--- src/rtl/riscv_defines.sv ---
// Shared definitions for the DIFT tag-violation controller: FSM encoding and
// bit positions of the violation cause vector.
package riscv_defines;

    typedef enum logic [1:0] {
        TV_IDLE   = 2'd0,
        TV_REPORT = 2'd1,
        TV_DRAIN  = 2'd2
    } tv_state_e;

    localparam int CAUSE_S1 = 0;
    localparam int CAUSE_S2 = 1;
    localparam int CAUSE_D  = 2;

endpackage

--- src/rtl/riscv_tag_sat_counter.sv ---
// Saturating event counter; a clear wins over the hold value but still counts
// an event arriving in the same cycle.
module riscv_tag_sat_counter #(
    parameter int CNT_WIDTH = 16
) (
    input  logic                 clk,
    input  logic                 rst_n,
    input  logic                 i_inc,
    input  logic                 i_clr,
    output logic [CNT_WIDTH-1:0] o_count
);

    logic [CNT_WIDTH-1:0] r_count;
    logic [CNT_WIDTH-1:0] w_count_next;

    always_comb begin
        w_count_next = r_count;
        if (i_clr) begin
            w_count_next = i_inc ? CNT_WIDTH'(1) : '0;
        end else if (i_inc && !(&r_count)) begin
            w_count_next = r_count + CNT_WIDTH'(1);
        end
    end

    always_ff @(posedge clk or negedge rst_n) begin
        if (!rst_n) begin
            r_count <= '0;
        end else begin
            r_count <= w_count_next;
        end
    end

    assign o_count = r_count;

endmodule

--- src/rtl/riscv_tag_violation_ctrl.sv ---
// DIFT tag-violation controller: detects tagged operands on the ID->EX hand-off,
// captures the offending instruction and holds the pipeline until the trap is taken.
module riscv_tag_violation_ctrl
    import riscv_defines::*;
#(
    parameter int CNT_WIDTH = 16
) (
    input  logic                 clk,
    input  logic                 rst_n,
    input  logic                 enable_i,
    input  logic                 id_valid_i,
    input  logic                 check_s1_i,
    input  logic                 check_s2_i,
    input  logic                 check_d_i,
    input  logic                 tag_rs1_i,
    input  logic                 tag_rs2_i,
    input  logic                 tag_rd_i,
    input  logic [31:0]          pc_i,
    input  logic [31:0]          instr_i,
    input  logic                 trap_ack_i,
    input  logic                 cnt_clear_i,
    output logic                 trap_req_o,
    output logic                 stall_o,
    output logic [2:0]           trap_cause_o,
    output logic [31:0]          trap_pc_o,
    output logic [31:0]          trap_instr_o,
    output logic [CNT_WIDTH-1:0] viol_cnt_o
);

    tv_state_e   r_state;
    tv_state_e   w_state_next;
    logic [2:0]  w_cause;
    logic        w_detect;
    logic [2:0]  r_cause;
    logic [31:0] r_pc;
    logic [31:0] r_instr;

    assign w_cause[CAUSE_S1] = check_s1_i & tag_rs1_i;
    assign w_cause[CAUSE_S2] = check_s2_i & tag_rs2_i;
    assign w_cause[CAUSE_D]  = check_d_i  & tag_rd_i;

    // Gating with rst_n keeps stall low while reset is held, even with violating inputs.
    assign w_detect = rst_n & enable_i & id_valid_i & (r_state == TV_IDLE) & (|w_cause);

    always_ff @(posedge clk or negedge rst_n) begin
        if (!rst_n) begin
            r_state <= TV_IDLE;
        end else begin
            r_state <= w_state_next;
        end
    end

    always_comb begin
        w_state_next = r_state;
        case (r_state)
            TV_IDLE:   if (w_detect)   w_state_next = TV_REPORT;
            TV_REPORT: if (trap_ack_i) w_state_next = TV_DRAIN;
            TV_DRAIN:  w_state_next = TV_IDLE;
            default:   w_state_next = TV_IDLE;
        endcase
    end

    // Capture registers only load on a fresh detect so they stay stable across REPORT/DRAIN.
    always_ff @(posedge clk or negedge rst_n) begin
        if (!rst_n) begin
            r_cause <= '0;
            r_pc    <= '0;
            r_instr <= '0;
        end else if (w_detect) begin
            r_cause <= w_cause;
            r_pc    <= pc_i;
            r_instr <= instr_i;
        end
    end

    riscv_tag_sat_counter #(
        .CNT_WIDTH (CNT_WIDTH)
    ) u_viol_cnt (
        .clk     (clk),
        .rst_n   (rst_n),
        .i_inc   (w_detect),
        .i_clr   (cnt_clear_i),
        .o_count (viol_cnt_o)
    );

    assign trap_req_o   = (r_state == TV_REPORT);
    assign stall_o      = w_detect | (r_state == TV_REPORT) | (r_state == TV_DRAIN);
    assign trap_cause_o = r_cause;
    assign trap_pc_o    = r_pc;
    assign trap_instr_o = r_instr;

endmodule

--- config.mk ---
export PLATFORM = asap7
export DESIGN_NAME = riscv_tag_violation_ctrl
export DESIGN_NICKNAME = d
export VERILOG_FILES = /design/src/rtl/riscv_defines.sv /design/src/rtl/riscv_tag_sat_counter.sv /design/src/rtl/riscv_tag_violation_ctrl.sv
export SDC_FILE = /design/constraint.sdc
export NUM_CORES = 1
export LEC_CHECK = 0
export ABC_AREA = 1
export ABC_CLOCK_PERIOD_IN_PS = 500
export BUFFER_PORTS_ARGS = -buffer_cell BUFx4_ASAP7_75t_R
export CORE_MARGIN = 1.2
export CORE_UTILIZATION = 35
export CORNER = TC
export DETAILED_ROUTE_END_ITERATION = 8
export GPL_TIMING_DRIVEN = 0
export PLACE_DENSITY = 0.65
export SYNTH_ARGS = -nofsm -noshare
export SYNTH_HDL_FRONTEND = slang
export SYNTH_HIERARCHICAL = 1
export SYNTH_MINIMUM_KEEP_SIZE = 0
export SYNTH_SLANG_ARGS = --single-unit
--- constraint.sdc ---
# times in ps, capacitances in fF
create_clock -name clk -period 500 [get_ports clk]
set_input_delay 150 -clock clk [delete_from_list [all_inputs] [get_ports clk]]
set_output_delay 150 -clock clk [all_outputs]
set_load 10 [all_outputs]
--- asap7_excerpts/config.mk ---
# Some lines of asap7/config.mk
# A value set with ?= is a default, which the design's own settings replace.
export DONT_USE_CELLS          = *x1p*_ASAP7* *xp*_ASAP7*
export DONT_USE_CELLS          += SDF* ICG*
export PLACE_DENSITY ?= 0.60
export MIN_ROUTING_LAYER       ?= M2
export MIN_CLK_ROUTING_LAYER   ?= M4
export MAX_ROUTING_LAYER       ?= M7
--- asap7_excerpts/tech.lef ---
# Some lines of asap7/lef/asap7_tech_1x_201209.lef
LAYER M2
  TYPE ROUTING ;
  DIRECTION HORIZONTAL ;
  WIDTH 0.018 ;
  PITCH 0.045 0.036 ;
END M2
LAYER M3
  TYPE ROUTING ;
  DIRECTION VERTICAL ;
  PITCH 0.036 ;
  WIDTH 0.018 ;
END M3
LAYER M4
  TYPE ROUTING ;
  DIRECTION HORIZONTAL ;
  PITCH 0.048 ;
  WIDTH 0.024 ;
END M4
LAYER M5
  TYPE ROUTING ;
  DIRECTION VERTICAL ;
  PITCH 0.048 ;
  WIDTH 0.024 ;
END M5
LAYER M6
  TYPE ROUTING ;
  DIRECTION HORIZONTAL ;
  PITCH 0.064 ;
  WIDTH 0.032 ;
END M6
LAYER M7
  TYPE ROUTING ;
  DIRECTION VERTICAL ;
  PITCH 0.064 ;
  WIDTH 0.032 ;
  TYPE ROUTING ;
  DIRECTION VERTICAL ;
END M7
# Some lines of asap7/lef/asap7sc7p5t_28_R_1x_220121a.lef
SITE asap7sc7p5t
  CLASS CORE ;
  SIZE 0.054 BY 0.270 ;
END asap7sc7p5t
--- asap7_excerpts/setRC.tcl ---
# Some lines of asap7/setRC.tcl
# Resistance in kohm and capacitance in fF, per um of wire. Final timing uses extracted values instead.
set_layer_rc -layer M2 -resistance 4.62311E-02 -capacitance 1.84542E-01
set_layer_rc -layer M3 -resistance 3.63251E-02 -capacitance 1.53955E-01
set_layer_rc -layer M4 -resistance 2.03083E-02 -capacitance 1.89434E-01
set_layer_rc -layer M5 -resistance 1.93005E-02 -capacitance 1.71593E-01
set_layer_rc -layer M6 -resistance 1.18619E-02 -capacitance 1.76146E-01
set_layer_rc -layer M7 -resistance 1.25311E-02 -capacitance 1.47030E-01
set_wire_rc -signal -resistance 3.23151E-02 -capacitance 1.73323E-01
set_wire_rc -clock -resistance 5.13971E-02 -capacitance 1.44549E-01
--- asap7_excerpts/cells.lib ---
/* Parts of the Liberty data used for synthesis and timing (excerpt, values as in the source). It
   holds, for a selection of cell families, the type with the most total area after synthesis of run
   1. It also covers part of the worst setup path after synthesis of run 1. Some of that path's arcs
   have their delay table, in full. Units and nominal conditions, the same in each file, are given
   once. Everything else is left out. */
/* asap7/lib/NLDM/asap7sc7p5t_INVBUF_RVT_TT_nldm_220122.lib.gz */
library (asap7sc7p5t_INVBUF_RVT_TT_nldm_211120) {
  delay_model : table_lookup;
  capacitive_load_unit (1,ff);
  leakage_power_unit : "1pW";
  time_unit : "1ps";
  voltage_unit : "1V";
  nom_temperature : 25;
  nom_voltage : 0.7;
  operating_conditions (PVT_0P7V_25C) {
    process : 1;
    temperature : 25;
    voltage : 0.7;
  }
  lu_table_template (delay_template_7x7_x1) {
    variable_1 : input_net_transition;
    variable_2 : total_output_net_capacitance;
  }
  cell (INVx1_ASAP7_75t_R) {
    area : 0.04374;
    leakage_power () {
      value : 51.1588;
    }
    pin (Y) {
      direction : output;
      function : "!A";
      max_capacitance : 46.08;
      timing () {
        related_pin : "A";
        timing_sense : negative_unate;
        timing_type : combinational;
        cell_rise (delay_template_7x7_x1) {
          index_1 ("5, 10, 20, 40, 80, 160, 320");
          index_2 ("0.72, 1.44, 2.88, 5.76, 11.52, 23.04, 46.08");
          values ( \
            "6.90715, 9.84125, 15.5755, 26.9756, 49.6911, 95.0852, 185.841", \
            "8.69936, 11.6159, 17.3129, 28.738, 51.4415, 96.774, 187.526", \
            "11.5932, 15.2686, 21.1646, 32.4575, 55.0418, 100.506, 191.151", \
            "15.6899, 20.6986, 28.2361, 39.9619, 62.513, 107.798, 198.791", \
            "21.0838, 28.1233, 38.7407, 54.3196, 77.9532, 123.03, 213.516", \
            "28.5652, 38.3047, 53.061, 74.7708, 106.1, 154.007, 243.749", \
            "38.8422, 52.0426, 72.259, 102.852, 146.785, 210.057, 305.864" \
          );
        }
      }
    }
    pin (A) {
      direction : input;
      capacitance : 0.619928;
      rise_capacitance : 0.619928;
      fall_capacitance : 0.619647;
    }
  }
}
/* asap7/lib/NLDM/asap7sc7p5t_OA_RVT_TT_nldm_211120.lib.gz */
library (asap7sc7p5t_OA_RVT_TT_nldm_211120) {
  cell (OAI21x1_ASAP7_75t_R) {
    area : 0.11664;
    leakage_power () {
      value : 140.085;
    }
    pin (Y) {
      direction : output;
      function : "(!A1 * !A2) + (!B)";
      max_capacitance : 46.08;
    }
    pin (A1) {
      direction : input;
      capacitance : 1.1124;
      rise_capacitance : 1.1124;
      fall_capacitance : 1.09705;
    }
    pin (A2) {
      direction : input;
      capacitance : 0.952497;
      rise_capacitance : 0.952497;
      fall_capacitance : 0.952422;
    }
    pin (B) {
      direction : input;
      capacitance : 1.25069;
      rise_capacitance : 1.24855;
      fall_capacitance : 1.25069;
    }
  }
}
/* asap7/lib/NLDM/asap7sc7p5t_SEQ_RVT_TT_nldm_220123.lib */
library (asap7sc7p5t_SEQ_RVT_TT_nldm_220123) {
  cell (DFFASRHQNx1_ASAP7_75t_R) {
    area : 0.37908;
    leakage_power () {
      value : 288.555;
    }
    pin (QN) {
      direction : output;
      function : "IQN";
      max_capacitance : 46.08;
    }
    pin (CLK) {
      direction : input;
      capacitance : 0.462899;
      rise_capacitance : 0.462899;
      fall_capacitance : 0.461096;
    }
    pin (D) {
      direction : input;
      capacitance : 0.561679;
      rise_capacitance : 0.561679;
      fall_capacitance : 0.558755;
    }
    pin (RESETN) {
      direction : input;
      capacitance : 0.73979;
      rise_capacitance : 0.73979;
      fall_capacitance : 0.737324;
    }
    pin (SETN) {
      direction : input;
      capacitance : 1.07945;
      rise_capacitance : 1.07724;
      fall_capacitance : 1.07945;
    }
    ff (IQN,IQNN) {
      clear : "!SETN";
      clocked_on : "CLK";
      next_state : "!D";
      preset : "!RESETN";
    }
  }
}
/* asap7/lib/NLDM/asap7sc7p5t_SIMPLE_RVT_TT_nldm_211120.lib.gz */
library (asap7sc7p5t_SIMPLE_RVT_TT_nldm_211120) {
  lu_table_template (delay_template_7x7_x1) {
    variable_1 : input_net_transition;
    variable_2 : total_output_net_capacitance;
  }
  cell (NAND2x1_ASAP7_75t_R) {
    area : 0.08748;
    pin (Y) {
      direction : output;
      function : "(!A) + (!B)";
      max_capacitance : 46.08;
      timing () {
        related_pin : "A";
        timing_sense : negative_unate;
        timing_type : combinational;
        cell_rise (delay_template_7x7_x1) {
          index_1 ("5, 10, 20, 40, 80, 160, 320");
          index_2 ("0.72, 1.44, 2.88, 5.76, 11.52, 23.04, 46.08");
          values ( \
            "10.3771, 13.3413, 19.1228, 30.5845, 53.379, 98.8811, 189.833", \
            "12.0925, 15.154, 20.9162, 32.3863, 55.2153, 100.62, 191.583", \
            "15.7507, 18.7545, 24.5881, 36.0576, 58.8838, 104.254, 195.214", \
            "21.3315, 25.3203, 32.1452, 43.7216, 66.2966, 111.945, 202.613", \
            "29.1912, 34.8475, 43.9521, 58.3469, 81.6269, 126.7, 217.199", \
            "40.4332, 48.1528, 60.5689, 80.4883, 110.823, 157.212, 247.532", \
            "57.4361, 67.6185, 84.5849, 111.54, 153.242, 214.379, 309.309" \
          );
        }
      }
    }
    pin (A) {
      direction : input;
      capacitance : 0.990183;
      rise_capacitance : 0.990183;
      fall_capacitance : 0.953971;
    }
    pin (B) {
      direction : input;
      capacitance : 0.990331;
      rise_capacitance : 0.988843;
      fall_capacitance : 0.990331;
    }
  }
  cell (NAND3x1_ASAP7_75t_R) {
    area : 0.16038;
    leakage_power () {
      value : 116.986;
    }
    pin (Y) {
      direction : output;
      function : "(!A) + (!B) + (!C)";
      max_capacitance : 46.08;
    }
    pin (A) {
      direction : input;
      capacitance : 1.29358;
      rise_capacitance : 1.29249;
      fall_capacitance : 1.29358;
    }
    pin (B) {
      direction : input;
      capacitance : 1.26033;
      rise_capacitance : 1.26033;
      fall_capacitance : 1.20717;
    }
    pin (C) {
      direction : input;
      capacitance : 1.208;
      rise_capacitance : 1.208;
      fall_capacitance : 1.14982;
    }
  }
  cell (NOR2x1_ASAP7_75t_R) {
    area : 0.08748;
    leakage_power () {
      value : 82.0628;
    }
    pin (Y) {
      direction : output;
      function : "(!A * !B)";
      max_capacitance : 46.08;
    }
    pin (A) {
      direction : input;
      capacitance : 1.00136;
      rise_capacitance : 0.963743;
      fall_capacitance : 1.00136;
    }
    pin (B) {
      direction : input;
      capacitance : 1.01718;
      rise_capacitance : 1.01718;
      fall_capacitance : 1.01471;
    }
  }
  cell (NOR2x2_ASAP7_75t_R) {
    area : 0.1458;
    pin (Y) {
      direction : output;
      function : "(!A * !B)";
      max_capacitance : 92.16;
      timing () {
        related_pin : "B";
        timing_sense : negative_unate;
        timing_type : combinational;
        cell_rise (delay_template_7x7_x1) {
          index_1 ("5, 10, 20, 40, 80, 160, 320");
          index_2 ("1.44, 2.88, 5.76, 11.52, 23.04, 46.08, 92.16");
          values ( \
            "8.34589, 11.2507, 17.0118, 28.2723, 50.7796, 95.738, 185.601", \
            "9.89096, 12.8734, 18.6496, 29.9308, 52.5435, 97.4514, 187.264", \
            "12.4282, 16.01, 21.7877, 33.1574, 55.6265, 100.49, 190.381", \
            "15.8227, 20.4957, 27.949, 39.6375, 62.1807, 107.256, 196.874", \
            "20.1114, 26.5314, 36.6688, 52.0416, 75.9927, 120.925, 210.315", \
            "25.5267, 34.1195, 47.5992, 68.4126, 100.217, 147.987, 238.288", \
            "32.1251, 43.3743, 61.5303, 89.5269, 132.023, 196.224, 293.337" \
          );
        }
      }
    }
    pin (A) {
      direction : input;
      capacitance : 1.93079;
      rise_capacitance : 1.86264;
      fall_capacitance : 1.93079;
    }
    pin (B) {
      direction : input;
      capacitance : 2.05083;
      rise_capacitance : 2.05083;
      fall_capacitance : 2.04352;
    }
  }
}
; ---- Word-level counts from Yosys, hierarchy flattened
; Cells that the tools add are included.
[op_classes]
n_reduce_logical = 7
muxes = 6
bitwise = 9
n_eq_ne = 4
addsub = 1
[op_table]
columns = op, count
row1 = $mux 16, 2
row2 = $add 16x1->16 const B, 1
row3 = $reduce_and 16->1, 1
row4 = $and 1x1->1, 7
row5 = $mux 2, 2
row6 = $pmux 2 s2, 1
row7 = $reduce_or 3->1, 1
row8 = $eq 2x1->1 const B, 1
row9 = $eq 2x2->1 const B, 1
row10 = $logic_not 2->1, 1
row11 = $ne 2x1->1 const B, 1
row12 = $ne 2x2->1 const B, 1
row13 = $or 1x1->1, 2
row14 = $reduce_and 2->1, 1
row15 = $reduce_bool 2->1, 1
row16 = $logic_and 1x1->1, 1
row17 = $logic_not 1->1, 1
row18 = $mux 1, 1
[word_totals]
reg_bits = 85
in_bits = 76
out_inout_bits = 85

; ---- Logic depth before layout (Yosys ltp)
; Gate-level depths: netlist of run 1.
[logic_depth]
depth_word = 7
ltp_mapped = 10
mapped_depth_nobuf = 9

; ---- Hierarchy
; Netlist of run 1, hierarchy kept.
[modules_own_cells]
columns = module, seq_area_each_um2, instances, cells_each, area_each_um2
row1 = riscv_tag_violation_ctrl, 26.157, 1, 389, 57.853
row2 = riscv_tag_sat_counter, 6.065, 1, 145, 18.035

; ---- Least setup slack after synthesis of run 1
; Ideal clock, no wire load.
[synth_path]
path_type = input-to-reg
startpoint = in check_s2_i
endpoint = reg u_viol_cnt.r_count[2], in the netlist u_viol_cnt/o_count[2]
arrival_time_ps = 400.3
required_ps = 471.4
stages = 10
path_slack_ps = 71.1
cell_sequence = NAND2x1 -> INVx1 -> NOR2x1 -> BUFx3 -> NOR2x1 -> INVx1 -> AOI21x1 -> NOR2x2 -> INVx4 -> OAI21x1
[synth_via]
elab_chain_len = 5
[synth_rtl]
columns = element, line_no
row1 = start: declaration, riscv_tag_violation_ctrl.sv:13  ; input logic check_s2_i,
row2 = $and 1x1->1, riscv_tag_violation_ctrl.sv:39  ; assign w_cause[CAUSE_S2] = check_s2_i & tag_rs2_i;
row3 = $reduce_or 3->1, riscv_tag_violation_ctrl.sv:43  ; assign w_detect = rst_n & enable_i & id_valid_i & (r_state == TV_IDLE) & (|w_cause);
row4 = $and 1x1->1, riscv_tag_violation_ctrl.sv:43
row5 = net w_detect, riscv_tag_violation_ctrl.sv:33  ; logic w_detect;
row6 = $logic_and 1x1->1, riscv_tag_sat_counter.sv:20  ; end else if (i_inc && !(&r_count)) begin
row7 = $reduce_bool 2->1 (no line), n/a
row8 = end signal: assignment, riscv_tag_sat_counter.sv:29  ; r_count <= w_count_next;
row9 = end: declaration, riscv_tag_sat_counter.sv:13  ; logic [CNT_WIDTH-1:0] r_count;
; The timed path passes the listed nets, and every way through them passes these cells.
; A chain may end at the register's enable or synchronous reset.

; ---- Final worst setup path of run 1
[layout_path]
startpoint = in rst_n
endpoint = out stall_o
[layout_via]
elab_chain_len = 6
[layout_rtl]
columns = element, line_no
row1 = start: declaration, riscv_tag_violation_ctrl.sv:9  ; input logic rst_n,
row2 = $and 1x1->1 (4 in series), riscv_tag_violation_ctrl.sv:43
row3 = $or 1x1->1 (2 in series), riscv_tag_violation_ctrl.sv:87  ; assign stall_o = w_detect | (r_state == TV_REPORT) | (r_state == TV_DRAIN);
row4 = end: declaration, riscv_tag_violation_ctrl.sv:23  ; output logic stall_o,
; No other way between the ends.

; ---- Cells and area after synthesis of run 1, for the excerpt's cell types
[synth_cell_usage]
columns = cell_type, count, area_um2
row1 = DFFASRHQNx1, 85, 32.222
row2 = NAND3x1, 68, 10.906
row3 = NAND2x1, 108, 9.448
row4 = OAI21x1, 75, 8.748
row5 = INVx1, 93, 4.068
row6 = NOR2x1, 32, 2.799
row7 = NOR2x2, 4, 0.583
row8 = types not in the excerpt (18), 69, 7.115
row9 = all cells, 534, 75.889

; ---- Cell delays on the worst setup path before layout of run 1
; Ideal clock, no wire load.
[synth_path_start]
path_type = input-to-reg
input_arrival_ps = 150.0
[synth_path_arcs]
columns = cell_type, arc, edge_in_out, in_slew_ps, fanout, output_load_fF, arc_delay_ps, out_arrival_ps
row1 = NAND2x1, A->Y, fall->rise, 0.0, 2, 1.91, 13.4, 163.4
row2 = INVx1, A->Y, rise->fall, 23.4, 2, 1.96, 16.0, 179.5
row3 = NOR2x1, A->Y, fall->rise, 18.3, 2, 1.16, 15.0, 194.5
row4 = BUFx3, A->Y, rise->rise, 16.4, 10, 7.98, 28.8, 223.3
row5 = NOR2x1, B->Y, rise->fall, 27.4, 6, 5.02, 29.4, 252.7
row6 = INVx1, A->Y, fall->rise, 41.4, 4, 3.20, 29.9, 282.6
row7 = AOI21x1, B->Y, rise->fall, 36.8, 9, 9.91, 40.8, 323.5
row8 = NOR2x2, B->Y, fall->rise, 67.4, 9, 10.25, 45.0, 368.5
row9 = INVx4, A->Y, rise->fall, 59.6, 5, 4.76, 18.2, 386.7
row10 = OAI21x1, A2->Y, fall->rise, 20.7, 1, 0.56, 13.6, 400.3
[synth_capture]
arrival_time_ps = 400.3
required_ps = 471.4
path_slack_ps = 71.1

==> results.cfg, run 1 <==
[floorplanning]
ios = 161
core_area_um2 = 209
dieArea_um2 = 293
die_h_um = 17.1
fp.dieW_um = 17.1
initial_core_util = 0.362
rows = 53

[sta]
slew_headroom = 0.567
worstMarginPinSlew_ps = 138
min_period_ps = 486
layout_setup_ws_ps = 14.3
finalHoldViolCount = 0
hold_slack_ps = 55.7
final.period_utilization = 0.971
clock_skew_ps = 5.10
fmaxAchievable_ghz = 2.06
setup_viol = 0
final_max_slew_viol_count = 0

[grt]
overflow = 0
grt_pass1_wl_um = 2820
grt_pass1_vias = 5477
grt_max_degree = 88
grt_use_total = 0.0735

[flow_run]
drv_cap = 0

[setup_path]
path_class = in -> out
end_kind = primary output
crit-reg2reg-launch = r_state[0]
cp.arrival_ps = 336
startpoint_type = input port
critPathRequiredTime_ps = 350
ff2ff_path_depth = 9
cp_max_fo = 87
regToRegEndpoint = u_viol_cnt/o_count[1]
rrSetupSlack_ps = 107

[min_path]
hold_end = trap_cause_o[0]
min-delay-start = trap_cause_o[0]
hold_path_depth = 1
worstHoldPathType = reg -> reg

[cts]
cts.path.max_buffers = 2
clk_latency_ps = 66
h-tree-depth = 3
cts-root-buf = BUFx4
numCtsBuffers = 9
clock_sinks = 85
cts_tree = done
clk_pin_slew_ps = 25

[placed_design]
placed_cells = 882
hpwl_um = 1350
portBuffers = 159
place_congestion = 0.527
post-place-ws_ps = -109

[layout]
n_antenna_cell = 0
drive_gt1_frac = 0.292
nets = 865
finalNonFillerCells = 900
final_cell_mix = BUFx4, NAND2x1, INVx1, DFFASRHQNx1, TIEHIx1
post-route-util = 0.483
area_delta_synth_final_pct = 33.4
final_common_cell = BUFx4

[routing]
drc = 0
wl_per_cell_um = 1.94
dr_total_vias = 5408
drt_first_pass_iters = 4
routed_wl_um = 1750
antenna_left = 0
drt_iter0_markers = 78
routed_via_density = 6.01

[outcome]
status = finished clean

[logic_synthesis]
synthTopCellsByArea = DFFASRHQNx1, NAND3x1, NAND2x1
yosysWarnings = 33
synth_top_area_share = 0.425
seq_area_frac_synth = 0.425
syn_inst = 534
synth.distinct_cells = 25
yosysTopAreaCell = DFFASRHQNx1
synth.avg_cell_area_um2 = 0.142
ys_ff_latch = 85
syn_area_um2 = 75.9

[power_and_ir_drop]
p_leak_nw = 71.3
vdd.ir_drop.worst_mv = 2.06
cellPowerDensity_nw_per_um2 = 7640
finalPower_mw = 0.774
[Yosys cell counts (all sizes together)]
cell / instances
OR3: 1
DFFASRHQN: 85
AO21: 2
INV: 95
OAI21: 75
NAND2: 110
AOI21: 9
AOI211: 2
OA21: 1
NAND3: 68
AND2: 8
AO31: 1
XOR2: 5
NOR2: 36
TIEHI: 2
BUF: 30
AND3: 4
[cells by family after synthesis]
family / after synthesis / synth area share
AO/OA/AOI/OAI: 90 / 0.140
XOR/XNOR: 5 / 0.0106
buffers and inverters: 125 / 0.0909
flip-flops: 85 / 0.425
other: 2 / 0.00115
AND/OR/NAND/NOR: 227 / 0.332
[registers in the layout (all words and copies together), names as in the netlist]
signal and flops:
trap_instr_o 32, trap_pc_o 32, u_viol_cnt/o_count 16, trap_cause_o 3
r_state 2
[worst max-delay path: stages]
cell and delay [ps]:
BUFx12f 24, NAND3x2 35, NOR2x2 17, BUFx6f 20
NAND2x2 14, OAI21x1 15, BUFx6f 24
[per-layer routing]
layer  wire (µm)  up-vias  GRT usage  part of all wire
M7             0        -          0                 0
M6             0        0          0                 0
M5            83        0     0.0283             0.048
M4           197       78     0.0384              0.11
M3           769      302      0.132              0.44
M2           694     2959      0.165              0.40
M1             -     2069          -                 -
[report_power, final]
group          leakage (nW)  internal (mW)  switching [mW]
Sequential             13.8          0.216          0.0152
Combinational          55.2          0.127           0.284
Clock                  2.27         0.0581          0.0735
Total                  71.3          0.401           0.373
[timing repair]
action,CTS,global route
hold endpoints to repair,0,0
hold buffers,0,0
endpoints found under the setup margin,14,1
pin swaps,2,2
gates resized for setup,8,2
setup buffers,2,0
[stage by stage]
stage	cell area (µm²)	setup TNS, ps
floorplan	79.5	0
global placement	98.8	-1491
detailed placement	98.8	-1562
CTS	101	0
global route	101	-1.64
finish	101	0
[cell type report]
cell class	count	area, µm²
timing repair buffer	161	16.6
clock inverter	4	0.350
inverter	95	4.21
fill	1078	108
sequential	85	32.2
tap	106	3.09
multi-input combinational	322	36.9
clock buffer	12	1.47
buffer	30	2.68
tie	85	3.72
[worst max path at each step]
stage                             to        from  slack [ps]  cells after the start
3_5_place_dp   u_viol_cnt/o_count[2]       rst_n        -109                     11
6_report                     stall_o       rst_n          14                      7
5_1_grt        u_viol_cnt/o_count[3]       rst_n          -1                     11
2_1_floorplan  u_viol_cnt/o_count[2]  check_s2_i          71                     10
3_3_place_gp   u_viol_cnt/o_count[2]       rst_n        -106                     11
4_1_cts                      stall_o       rst_n           8                      7
Note: power is estimated with default switching activity, not from simulation.
==> run 2: changes to the inputs <==
--- a/config.mk
+++ b/config.mk
@@ -8,12 +8,13 @@
 export ABC_AREA = 1
 export ABC_CLOCK_PERIOD_IN_PS = 500
 export BUFFER_PORTS_ARGS = -buffer_cell BUFx4_ASAP7_75t_R
+export CAP_MARGIN = 20
 export CORE_MARGIN = 1.2
-export CORE_UTILIZATION = 35
+export CORE_UTILIZATION = 54
 export CORNER = TC
 export DETAILED_ROUTE_END_ITERATION = 8
 export GPL_TIMING_DRIVEN = 0
-export PLACE_DENSITY = 0.65
+export PLACE_DENSITY = 0.89
 export SYNTH_ARGS = -nofsm -noshare
 export SYNTH_HDL_FRONTEND = slang
 export SYNTH_HIERARCHICAL = 1
==> run 2 against run 1 <==
  * The flow now finishes with violations (negative setup slack)
  * Sequential share of layout area increased by 0.21 points
  * Die area down 31%
  * Clock skew shrank 1.0 ps
  * Cell area fell by 0.66%
  * Setup slack lost 54 ps
  * Critical path type unchanged
  * Largest power group unchanged
==> results.cfg, run 2 (synthesis results as in run 1) <==
[placed_design]
hpwl_um = 1280
placed_area_um2 = 98.3
portBuffers = 159
place_congestion = 0.568

[layout]
final_common_cell = BUFx4
final_cell_mix = BUFx4, NAND2x1, INVx1, DFFASRHQNx1, TIEHIx1
postLayoutCellArea_um2 = 101
post-route-util = 0.736
n_antenna_cell = 0
area_delta_synth_final_pct = 32.5
drive_gt1_frac = 0.290
nets = 865

[sta]
clock_skew_ps = 4.09
final.period_utilization = 1.08
layout_setup_ws_ps = -40.1
min_period_ps = 540
fmaxAchievable_ghz = 1.85
setup_viol = 14
final_max_slew_viol_count = 0
slew_headroom = 0.267
hold_slack_ps = 56.5
finalHoldViolCount = 0
worstMarginPinSlew_ps = 235

[power_and_ir_drop]
vdd.ir_drop.worst_mv = 2.51
finalPower_mw = 0.768
p_sw_frac = 0.473
switching_power_mw = 0.364
p_int_mw = 0.405
cellPowerDensity_nw_per_um2 = 7640
pwr-share-seq = 0.301
p_leak_nw = 71.2
clkPwrFrac = 0.164
combinationalPowerShare = 0.535

[cts]
cts-hold-fix-buffers = 0
cts_tree = done
cts.path.max_buffers = 2
clk_pin_slew_ps = 22
h-tree-depth = 3
cts-root-buf = BUFx4
clk_latency_ps = 63
clock_sinks = 85
numCtsBuffers = 9

[routing]
drt_first_pass_iters = 3
drt_iter0_markers = 39
m2_length_um = 563
m4_length_um = 201
routed_wl_um = 1620
antenna_left = 0
wl_m3_um = 771
wl_per_cell_um = 1.84
dr_total_vias = 5530
drc = 0
routed_via_density = 6.30

[grt]
grt_use_total = 0.0991
grt_pass1_vias = 5304
overflow = 0
grt_max_degree = 88
grt_pass1_wl_um = 2650

[setup_path]
cpMaxStageDelayCell = NAND3x2
critPathTopFamily = simple AND/OR/NAND/NOR gates
worst-path-buf-inv = 3
cp.depth = 7
startpoint_type = input port
path_class = in -> out
cp_max_fo = 87
ff2ff_path_depth = 9
path_cells = BUFx16f > NAND3x2 > NOR2x2 > BUFx6f > NAND2x2 > OAI21x1 > BUFx6f
cp.arrival_ps = 390
end_kind = primary output
crit_path_max_incr_delay_ps = 48
critPathRequiredTime_ps = 350
crit_path_frequent_cell = BUFx6f

[floorplanning]
core_area_um2 = 137
ios = 161
rows = 43
fp.dieW_um = 14.3
initial_core_util = 0.555
die_h_um = 14.3
dieArea_um2 = 203

[min_path]
worstHoldPathType = reg -> reg
hold_path_depth = 1

[outcome]
violations = negative setup slack
status = finished with violations

[flow_run]
drv_cap = 0
-- run 2: changes by cell type in the layout (fill, tap and decap cells not counted), sizes merged --
cell,change
INV,-4
BUF,+2
-- run 2: worst reg2reg max path, stage delays in order, from the launching register on --
cell and delay [ps]:
DFFASRHQNx1 79, AND2x4 33, NAND2x1 16, BUFx3 34
NOR2x1 39, INVx1 35, AOI21x1 46, NOR2x2 53
INVx4 21, OAI21x1 16
-- run 2: layout make-up --
class	count	area, µm²
inverter	95	4.21
sequential	85	32.2
tap	86	2.51
multi-input combinational	322	36.9
clock buffer	14	1.68
tie	85	3.72
fill	694	36.1
buffer	30	2.68
timing repair buffer	161	16.7
-- run 2: what timing repair did --
| item | CTS | global route |
|---|---|---|
| setup endpoints to repair | 14 | 1 |
| pin swaps | 2 | 2 |
| setup buffers | 2 | 0 |
| resized for setup | 9 | 2 |
-- run 2: per-layer routing --
metal / vias up / GRT usage / share of wire
M1: 2066 / - / -
M2: 2984 / 0.213 / 0.35
M3: 391 / 0.190 / 0.48
M4: 89 / 0.0447 / 0.12
M5: 0 / 0.0405 / 0.051
M6: 0 / 0 / 0
M7: - / 0 / 0
-- run 2: path summary, 6_finish.rpt --
kind,start,to,slack (ps)
worst min-delay path,trap_cause_o[1],trap_cause_o[1],57
worst max-delay path,rst_n,stall_o,-40
worst max register to register,r_state[0],u_viol_cnt/o_count[0],110
min in group asynchronous,rst_n,u_viol_cnt/o_count[13],75
max in group asynchronous,rst_n,trap_instr_o[3],345
worst min register to register,trap_cause_o[1],trap_cause_o[1],57
-- run 2: metrics by stage --
step	TNS (ps)	std cells	worst slack, ps
final	-441	878	-40.1
after global routing	-0.635	878	-0.635
after global placement	-1219	862	-88.1
after detailed placement	-1463	862	-103
after CTS	0	878	8.39
after floorplan	0	617	71.1
-- run 2: power groups by stage --
stage / sequential (mW) / clock (mW) / combinational, mW
4_1_cts: 0.231 / 0.127 / 0.413
2_1_floorplan: 0.234 / 0 / 0.297
3_3_place_gp: 0.236 / 0 / 0.408
6_report: 0.231 / 0.126 / 0.411
3_5_place_dp: 0.236 / 0 / 0.411
5_1_grt: 0.233 / 0.133 / 0.425
==> run 3: changes to the inputs <==
--- a/config.mk
+++ b/config.mk
@@ -6,7 +6,7 @@
 export NUM_CORES = 1
 export LEC_CHECK = 0
 export ABC_AREA = 1
-export ABC_CLOCK_PERIOD_IN_PS = 500
+export ABC_CLOCK_PERIOD_IN_PS = 525
 export BUFFER_PORTS_ARGS = -buffer_cell BUFx4_ASAP7_75t_R
 export CAP_MARGIN = 20
 export CORE_MARGIN = 1.2
==> constraint.sdc (replaced) <==
# times in ps, capacitances in fF
create_clock -name clk -period 525 [get_ports clk]
set_input_delay 157.5 -clock clk [delete_from_list [all_inputs] [get_ports clk]]
set_output_delay 157.5 -clock clk [all_outputs]
set_load 10 [all_outputs]
==> run 3 against run 2 <==
  * The run still ends with negative setup slack unresolved
  * Critical endpoint unchanged
  * Clock power shrank 5%
  * Setup slack gained 30 ps
  * Wire length grew 0.74%
  * Via count shrank 0.56%
  * Critical path depth is the same
  * Largest cell class unchanged
  * Final cell count grew 0.34%
  * Non-clock buffer count grew 3
  * Sequential power shrank 5%
  * Sequential cell count is the same
  * Largest power group unchanged
  * Core utilization grew 0.17 points
==> results.cfg, run 3 (synthesis results as in run 1) <==
[cts]
cts-root-buf = BUFx4
cts-hold-fix-buffers = 0
cts.path.max_buffers = 2
clock_sinks = 85
numCtsBuffers = 9
clk_pin_slew_ps = 22
clk_latency_ps = 64
cts_tree = done
h-tree-depth = 3

[floorplanning]
ios = 161
die_h_um = 14.3
rows = 43
initial_core_util = 0.555
fp.dieW_um = 14.3
core_area_um2 = 137
dieArea_um2 = 203

[sta]
fmaxAchievable_ghz = 1.87
layout_setup_ws_ps = -10.2
slew_headroom = 0.452
clock_skew_ps = 4.39
finalHoldViolCount = 0
rsz0062_at_grt = false
final_max_slew_viol_count = 0
setup_viol = 1
worstMarginPinSlew_ps = 175
min_period_ps = 535
final.period_utilization = 1.02

[routing]
routed_wl_um = 1630
antenna_left = 0
wl_per_cell_um = 1.85
drt_iter0_markers = 62
drt_first_pass_iters = 3
routed_via_density = 6.24
dr_total_vias = 5499
drc = 0

[placed_design]
place_congestion = 0.568
hpwl_um = 1280
post-place-ws_ps = -85.0
placed_cells = 862
portBuffers = 159

[setup_path]
crit_path_max_incr_delay_ps = 42
cpMaxStageDelayCell = NAND3x2
path_cells = BUFx16f > NAND3x2 > NOR2x2 > BUFx6f > NAND2x2 > OAI21x1 > BUFx4f
end_kind = primary output
startpoint_type = input port
critPathRequiredTime_ps = 368
path_class = in -> out
cp.arrival_ps = 378
critPathTopFamily = simple AND/OR/NAND/NOR gates
worst-path-buf-inv = 3
cp_max_fo = 87

[power_and_ir_drop]
p_leak_nw = 71.6
switching_power_mw = 0.347
pwr-share-seq = 0.301
p_int_mw = 0.386
cellPowerDensity_nw_per_um2 = 7270
p_sw_frac = 0.474
combinationalPowerShare = 0.535
clkPwrFrac = 0.164
vdd.ir_drop.worst_mv = 2.39

[outcome]
violations = negative setup slack
status = finished with violations

[layout]
post-route-util = 0.737
drive_gt1_frac = 0.293
nets = 868
finalNonFillerCells = 881
n_antenna_cell = 0
area_delta_synth_final_pct = 32.8
final_cell_mix = BUFx4, NAND2x1, INVx1, DFFASRHQNx1, TIEHIx1
final_common_cell = BUFx4

[grt]
grt_pass1_wl_um = 2650
overflow = 0
grt_use_total = 0.0990
grt_max_degree = 88
grt_pass1_vias = 5298

[flow_run]
drv_cap = 0

[min_path]
worstHoldPathType = reg -> reg
## run 3: worst paths after layout
check | start | slack (ps) | end | cells after the start
max in group asynchronous | rst_n | 381 | u_viol_cnt/o_count[5] | 1
min in group asynchronous | rst_n | 81 | u_viol_cnt/o_count[13] | 1
worst min register to register | trap_cause_o[1] | 57 | trap_cause_o[1] | 1
worst max-delay path | rst_n | -10 | stall_o | 7
worst max register to register | r_state[0] | 138 | u_viol_cnt/o_count[0] | 9
worst min-delay path | trap_cause_o[1] | 57 | trap_cause_o[1] | 1
## run 3: what timing repair did
| item | in CTS | in global routing |
|---|---|---|
| gates resized for setup | 9 | 1 |
| endpoints found under the setup margin | 14 | 1 |
| setup buffers | 1 | 4 |
| pin swaps | 2 | 1 |
## run 3: final cells by class
class,instances,area [µm²]
Clock buffer,14,1.68
Fill cell,690,35.9
Tap cell,86,2.51
Sequential cell,85,32.2
Buffer,30,2.68
Timing Repair Buffer,164,16.9
Tie cell,85,3.72
Inverter,95,4.21
Multi-Input combinational cell,322,36.9
## run 3: power by group through the flow
stage | Sequential, mW | Combinational [mW] | Clock [mW]
6_report | 0.220 | 0.392 | 0.120
5_1_grt | 0.222 | 0.405 | 0.127
4_1_cts | 0.220 | 0.393 | 0.121
3_5_place_dp | 0.225 | 0.391 | 0
3_3_place_gp | 0.224 | 0.388 | 0
2_1_floorplan | 0.223 | 0.283 | 0
## run 3: metrics by stage
step	power (mW)	area, µm²	setup TNS (ps)	hold slack (ps)
finish	0.733	101	-10.2	56.5
global placement	0.613	98.3	-947	56.8
global route	0.754	101	0	58.1
CTS	0.735	100	0	56.6
floorplan	0.506	79.5	0	54.9
detailed placement	0.616	98.3	-1191	57.2
## run 3: layer usage
layer	wire [µm]	vias to the layer above	global-route usage
M7	0	-	0
M6	0	0	0
M5	83	0	0.0405
M4	196	89	0.0447
M3	773	368	0.190
M2	576	2970	0.213
M1	-	2072	-
